`config.mk`:
```
export PLATFORM = ihp-sg13g2
export DESIGN_NAME = regfile_scoreboard
export DESIGN_NICKNAME = d
export VERILOG_FILES = /design/src/rtl/regfile_scoreboard.sv
export SDC_FILE = /design/constraint.sdc
export NUM_CORES = 1
export LEC_CHECK = 0
export ABC_AREA = 1
export BUFFER_PORTS_ARGS = -buffer_cell sg13g2_buf_4
export CORE_UTILIZATION = 46
export DETAILED_ROUTE_END_ITERATION = 6
export PLACE_DENSITY = 0.66
export SLEW_MARGIN = 15
export SYNTH_ARGS = -nofsm -noshare
export SYNTH_HDL_FRONTEND = slang
export SYNTH_SLANG_ARGS = --single-unit
```
`constraint.sdc`:
```
create_clock -name clk -period 1.8 [get_ports clk]
set_input_delay 0.27 -clock clk [delete_from_list [all_inputs] [get_ports clk]]
set_output_delay 0.27 -clock clk [all_outputs]
set_load 0.1 [all_outputs]
```
`src/rtl/regfile_scoreboard.sv`:
```
// ---------------------------------------------------------------------------
// regfile_scoreboard
// Hazard scoreboard for the 8-entry LC-3b register file. One small
// pending-write counter per architectural register. Decode is stalled when a
// source is still being written (RAW) or when the destination counter is
// already full. Writeback retirements and flush kills both decrement.
// ---------------------------------------------------------------------------
module regfile_scoreboard #(
    parameter int NUM_REGS = 8,
    parameter int CNT_W    = 2
) (
    input  logic                clk,
    input  logic                rst,
    input  logic                dec_valid,
    input  logic [2:0]          dec_sr1,
    input  logic                dec_sr1_used,
    input  logic [2:0]          dec_sr2,
    input  logic                dec_sr2_used,
    input  logic [2:0]          dec_dr,
    input  logic                dec_dr_used,
    output logic                dec_stall,
    output logic                issue,
    input  logic                wb_valid,
    input  logic [2:0]          wb_dr,
    input  logic                kill_valid,
    input  logic [2:0]          kill_dr,
    output logic [NUM_REGS-1:0] busy_vec,
    output logic                err
);

    localparam logic [CNT_W-1:0] CMAX  = {CNT_W{1'b1}};
    localparam logic [CNT_W-1:0] CZERO = {CNT_W{1'b0}};

    logic [CNT_W-1:0]    cnt_q [NUM_REGS];
    logic [CNT_W-1:0]    cnt_d [NUM_REGS];
    logic [NUM_REGS-1:0] busy_q;
    logic [NUM_REGS-1:0] busy_d;
    logic                err_q;
    logic                err_d;

    logic                hazard1_s;
    logic                hazard2_s;
    logic                sat_s;
    logic                stall_s;
    logic                issue_s;
    logic                underflow_s;

    // Hazard detection from the registered counts only; no same-cycle
    // bypass of a retiring writer because the regfile does not forward.
    always_comb begin
        hazard1_s = dec_sr1_used & (cnt_q[dec_sr1] != CZERO);
        hazard2_s = dec_sr2_used & (cnt_q[dec_sr2] != CZERO);
        sat_s     = dec_dr_used  & (cnt_q[dec_dr]  == CMAX);
        stall_s   = dec_valid & (hazard1_s | hazard2_s | sat_s);
        issue_s   = dec_valid & ~stall_s;
    end

    assign dec_stall = stall_s;
    assign issue     = issue_s;
    assign busy_vec  = busy_q;
    assign err       = err_q;

    // Next-state counts: add the issuing writer, subtract retire and kill,
    // clamp to zero and flag an error if more writes leave than exist.
    always_comb begin
        underflow_s = 1'b0;
        busy_d      = {NUM_REGS{1'b0}};
        for (int r = 0; r < NUM_REGS; r++) begin
            logic             inc_hit;
            logic             wb_hit;
            logic             kill_hit;
            logic [CNT_W:0]   up_ext;
            logic [CNT_W:0]   dn_ext;
            logic [CNT_W:0]   diff_ext;
            inc_hit  = issue_s & dec_dr_used & (dec_dr == 3'(r));
            wb_hit   = wb_valid & (wb_dr == 3'(r));
            kill_hit = kill_valid & (kill_dr == 3'(r));
            up_ext   = {1'b0, cnt_q[r]} + {{CNT_W{1'b0}}, inc_hit};
            dn_ext   = {{CNT_W{1'b0}}, wb_hit} + {{CNT_W{1'b0}}, kill_hit};
            diff_ext = up_ext - dn_ext;
            if (up_ext < dn_ext) begin
                cnt_d[r]    = CZERO;
                underflow_s = 1'b1;
            end else begin
                cnt_d[r] = diff_ext[CNT_W-1:0];
            end
            busy_d[r] = (cnt_d[r] != CZERO);
        end
        err_d = err_q | underflow_s;
    end

    // State register; reset wins over any same-cycle increment or decrement.
    always_ff @(posedge clk) begin
        if (rst) begin
            for (int r = 0; r < NUM_REGS; r++) begin
                cnt_q[r] <= CZERO;
            end
            busy_q <= {NUM_REGS{1'b0}};
            err_q  <= 1'b0;
        end else begin
            for (int r = 0; r < NUM_REGS; r++) begin
                cnt_q[r] <= cnt_d[r];
            end
            busy_q <= busy_d;
            err_q  <= err_d;
        end
    end

endmodule
```
* Word-level counts from Yosys, hierarchy flattened *
Memories as Yosys holds them, arrays and structs flattened.
Index checks and enable logic that the tools add are counted.

storage, ports and cells
  memory bits (writable) = 16
  memories = 1
  bits in registers = 9

operators by class
  magnitude comparators = 8
  $add $sub $neg = 24
  muxes and demuxes = 27
  equal/unequal tests = 22
  reductions and logical operators = 13
  bitwise operators = 42

memory list
  name   depth  bits a word  read ports  clocked after Yosys merged registers in  wr ports  line  text
  cnt_q  8      2            11          0                                        8         34    logic [CNT_W-1:0] cnt_q [NUM_REGS];

operators by type and width
  kind                count
  $eq 3x3->1 const B  12
  $mux 2              16
  $and 1x1->1         30
  $add 2x1->3         8
  $lt 3x2->1          8
  $reduce_bool 2->1   10
  $eq 3x2->1 const B  6
  $add 1x1->2         8
  $sub 2x2->2         8
  $mux 1              11
  $or 1x1->1          11
  $eq 3x1->1 const B  3
  $logic_not 3->1     3
  $eq 2x2->1 const B  1
  $not 1->1           1

* Longest topological paths before layout *
An unclocked memory read counts as a cell.

  depth in word-level cells = 21
  depth in mapped cells = 21
  mapped depth without buffers = 21

* Worst setup path before layout *
No wires, ideal clock.

  kind = input to register
  start point = input dec_dr[1]
  end point = register err_q (netlist: err)
  stages = 18
  data arrival time = 1.973 ns
  data required time = 1.674 ns
  setup time = 0.126 ns
  setup slack = -0.299 ns
  buffers on the path = 0
  cell sequence = nand2_2 nor2_1 a21oi_1 nand2_1 nand2_1 nand2_2 nor2b_2 nor3_2 nand2_2 nor2_2 nand3_1 nand2_2 nand2b_2 nand2_1 nand2_2 nor2_2 nor2b_2 a21oi_2

between the ends
  longest elaborated chain between the ends = 20
  elaborated cells between the ends (all ways) = 49
  classes of those cells = add/sub (8); order compare (8); eq/ne (8); mux (8); bitwise (15); reduce/logical (1); memory (1)

ends and longest elaborated chain
  element               line  text
  from (decl)           19    input logic [2:0] dec_dr,
  $mem_v2 8x2 (*)       -
  $eq 2x2->1 (*)        53    sat_s = dec_dr_used & (cnt_q[dec_dr] == CMAX);
  $and 1x1->1 (*)       53
  $or 1x1->1 (*)        54    stall_s = dec_valid & (hazard1_s | hazard2_s | sat_s);
  $and 1x1->1 (*)       54
  $not 1->1 (*)         55    issue_s = dec_valid & ~stall_s;
  $and 1x1->1 (*)       55
  named net issue       22    output logic issue,
  $and 1x1->1 (*)       75    inc_hit = issue_s & dec_dr_used & (dec_dr == 3'(r));
  $and 1x1->1           75
  $add 2x1->3           78    up_ext = {1'b0, cnt_q[r]} + {{CNT_W{1'b0}}, inc_hit};
  $lt 3x2->1            81    if (up_ext < dn_ext) begin
  $mux 1 (7 in a row)   81
  $mux 1 (*)            81
  $or 1x1->1 (*)        89    err_d = err_q | underflow_s;
  to (signal assigned)  105   err_q <= err_d;
  to (decl)             38    logic err_q;

The timed path passes the listed nets; every way through them passes the cells marked *.
A chain may end at the register's enable or synchronous reset.

==> results.py <==
metrics = {
    "finish": {
        "final_core_util_pct": 62.6,
        "antennaDiodeCount": 0,
        "fillers": 468,
        "fin_nets": 440,
        "drive_gt1_share_pct": 26.3,
        "syn_to_final_growth_pct": 29.4,
    },
    "global_routing": {
        "grt_max_degree": 9,
        "grt_pass1_wl_mm": 12.5,
        "antenna_found_initial": 0,
        "grt_overflow": 0,
        "grt_pass1_vias": 2231,
        "grt_use_total_pct": 6.96,
    },
    "critical_path": {
        "critical_path.endpoint_type": "flip-flop",
        "crit_type": "reg2reg",
        "crit_fanout": 3,
        "startpoint_type": "flip-flop",
        "worstRegToRegCells": 17,
        "cp.arrival_ps": 1890,
        "cp.required_ps": 1880,
    },
    "pwr": {
        "swShare_pct": 25.3,
        "power.net_switching_uw": 344,
        "peakVddDrop_mv": 1.96,
        "p_per_area_nw_per_um2": 278,
        "comb_power_share_pct": 24.3,
        "p_total_uw": 1360,
        "p_clk_share_pct": 17.1,
        "p_leak_uw": 0.203,
        "power_frac_seq_pct": 58.6,
        "intPower_uw": 1020,
    },
    "routing": {
        "wirelength_mm": 7.94,
        "wl_per_cell_microns": 19.0,
        "antenna_left": 0,
        "routedLengthmetal2_mm": 4.08,
        "vias": 2216,
        "drc": 0,
        "dr_wl_metal4_microns": 333,
        "first_pass_iters": 4,
        "wl_metal3_mm": 3.53,
        "drt_iter0_markers": 102,
        "via_per_inst": 5.30,
    },
    "logic_synthesis": {
        "synth_top_area_share_pct": 32.3,
        "synth_comb_area_leader": "simple AND/OR/NAND/NOR gates",
        "synth_most_common_cell": "nand2_1",
        "synth.area.mux_share_pct": 0,
        "avgSynthCellArea_sq_um": 11.8,
        "synth_area_sq_um": 3790,
        "synth.distinct_cells": 29,
        "synth-seq-cells": 25,
        "synth_ff_type": "dfrbpq_1",
        "synth_warnings": 1,
        "synthTopCellsByArea": "dfrbpq_1, nand2_1, nand3_1",
        "synthSimpleGateAreaFrac_pct": 46.5,
        "synth-compound-area-share_pct": 7.46,
        "netlist_top_cells_count": "nand2_1, nand3_1, inv_1",
        "synth_xor_area_share_pct": 5.36,
        "post-synth-top-area-cell": "dfrbpq_1",
        "yosysSeqAreaShare_pct": 32.3,
        "synth_cells": 322,
    },
    "timing": {
        "tightestPinTransition_ps": 223,
        "drv_fanout": 0,
        "slew_headroom_pct": 91.1,
        "period_needed_ps": 1810,
        "setup_viol": 1,
        "final.period_utilization_pct": 101,
        "clock.fmax_ghz": 0.552,
        "finClkSkew_ps": 6.70,
        "fin_ws_ps": -11.0,
        "rsz0062_at_grt": "yes",
        "hold_viol_final": 0,
        "maxSlewViolCount": 0,
    },
    "clock_network": {
        "clk_latency_ps": 200,
        "cts_buffers": 5,
        "clk_pin_slew_worst_paths_ps": 50,
        "cts_tree": "done",
        "hold_buffers": 0,
        "h-tree-depth": 2,
        "cts_buffer_depth": 2,
        "cts_sinks": 25,
        "root_buffer": "buf_4",
    },
    "flow_run": {
        "maxCapViolations": 0,
    },
    "placement": {
        "preCtsSetupSlack_ps": -70.5,
        "dpl.hpwl_mm": 6.62,
        "gp_congestion": 0.501,
        "io_buffers": 33,
    },
    "run_status": {
        "violations": "negative setup slack",
        "status": "complete, but fails checks",
    },
    "die": {
        "fp.dieH_microns": 126,
        "die_x_microns": 126,
        "pin_count": 34,
        "fp.coreArea_sq_um": 7850,
        "die_area_sq_um": 15800,
        "taps": 0,
        "start_util_pct": 48.3,
        "fp-row-count": 23,
    },
    "min_path": {
        "min_path_cells": 2,
        "hp-class": "in2reg",
    },
}
==> final cells by class <==
cell class                      instances  area [sq um]  share of cell area, %
Tie cell                               25           181                   3.70
Timing Repair Buffer                   68           755                   15.4
Inverter                               46           290                   5.91
Clock inverter                          3          16.3                  0.333
Sequential cell                        25          1230                   25.1
Clock buffer                            5          72.6                   1.48
Multi-Input combinational cell        246          2360                   48.1
==> logic make-up (layout without fill, tap and decap cells) <==
family / count (synthesis) / count (layout)
flip-flops: 25 / 25
AO/OA/AOI/OAI: 28 / 28
AND/OR/NAND/NOR: 204 / 204
other: 1 / 25
buffers and inverters: 50 / 122
XOR/XNOR: 14 / 14
==> timing repair <==
action,CTS,global route
endpoints found under the setup margin,0,21
setup buffers,0,11
resized for setup,0,35
==> path summary, 6_finish.rpt <==
check / start / end / slack (ps)
worst min-delay path: rst / busy_vec[7] / 200
worst max-delay path: cnt_q[1][1] / err / -10
worst min register to register: err / err / 440
worst max register to register: cnt_q[1][1] / err / -10
==> critical path, stage by stage (launching register included) <==
cell and delay, ps:
dfrbpq_2 190, nor2_2 120, a21oi_2 90, nand2_2 40, nand3b_1 100, nor2b_1 100
nor2_2 70, nand3_1 170, nor3_2 160, buf_1 110, nand3_1 80, buf_2 110
a21oi_2 80, nand2_2 60, nand2_2 40, nor2_2 40, nor2b_2 80, a21oi_2 60
==> through the flow <==
stage / TNS (ps) / instance area (sq um) / instances / hold slack, ps
3_3_place_gp: -101 / 4610 / 399 / 409
2_1_floorplan: -2970 / 4000 / 346 / 415
4_1_cts: 0 / 4700 / 407 / 201
6_report: -11.0 / 4910 / 418 / 205
5_1_grt: -1590 / 4910 / 418 / 192
3_5_place_dp: -122 / 4610 / 399 / 411
==> cell usage in the layout, fill, tap and decap left out, types with 12 or more instances in the layout <==
cell / n
a21oi_1: 15
nor2_2: 12
buf_1: 31
nor2_1: 31
nand2_1: 44
nand3_1: 42
inv_1: 37
nor3_1: 17
tiehi: 25
dfrbpq_1: 22
nand2_2: 26
buf_4: 38
==> registers in the layout, summed over array words and instances, names as in the netlist <==
register,cells
cnt_q,16
busy_vec,8
err,1
==> layer usage <==
layer | up-vias | global-route usage (%) | share of wire [%]
Metal2 | 957 | 16.9 | 51
Metal5 | - | 0 | 0
Metal4 | 0 | 0.241 | 4.2
Metal3 | 50 | 11.4 | 44
Metal1 | 1209 | - | -
==> power groups by stage <==
stage                     Combinational (uW)  Sequential, uW  Clock, uW
final                                    331             799        233
after detailed placement                 309             808          0
after global placement                   308             808          0
after global routing                     360             800        266
after floorplan                          150             863          0
after CTS                                310             797        244
Note: power is estimated with default switching activity, not from simulation.
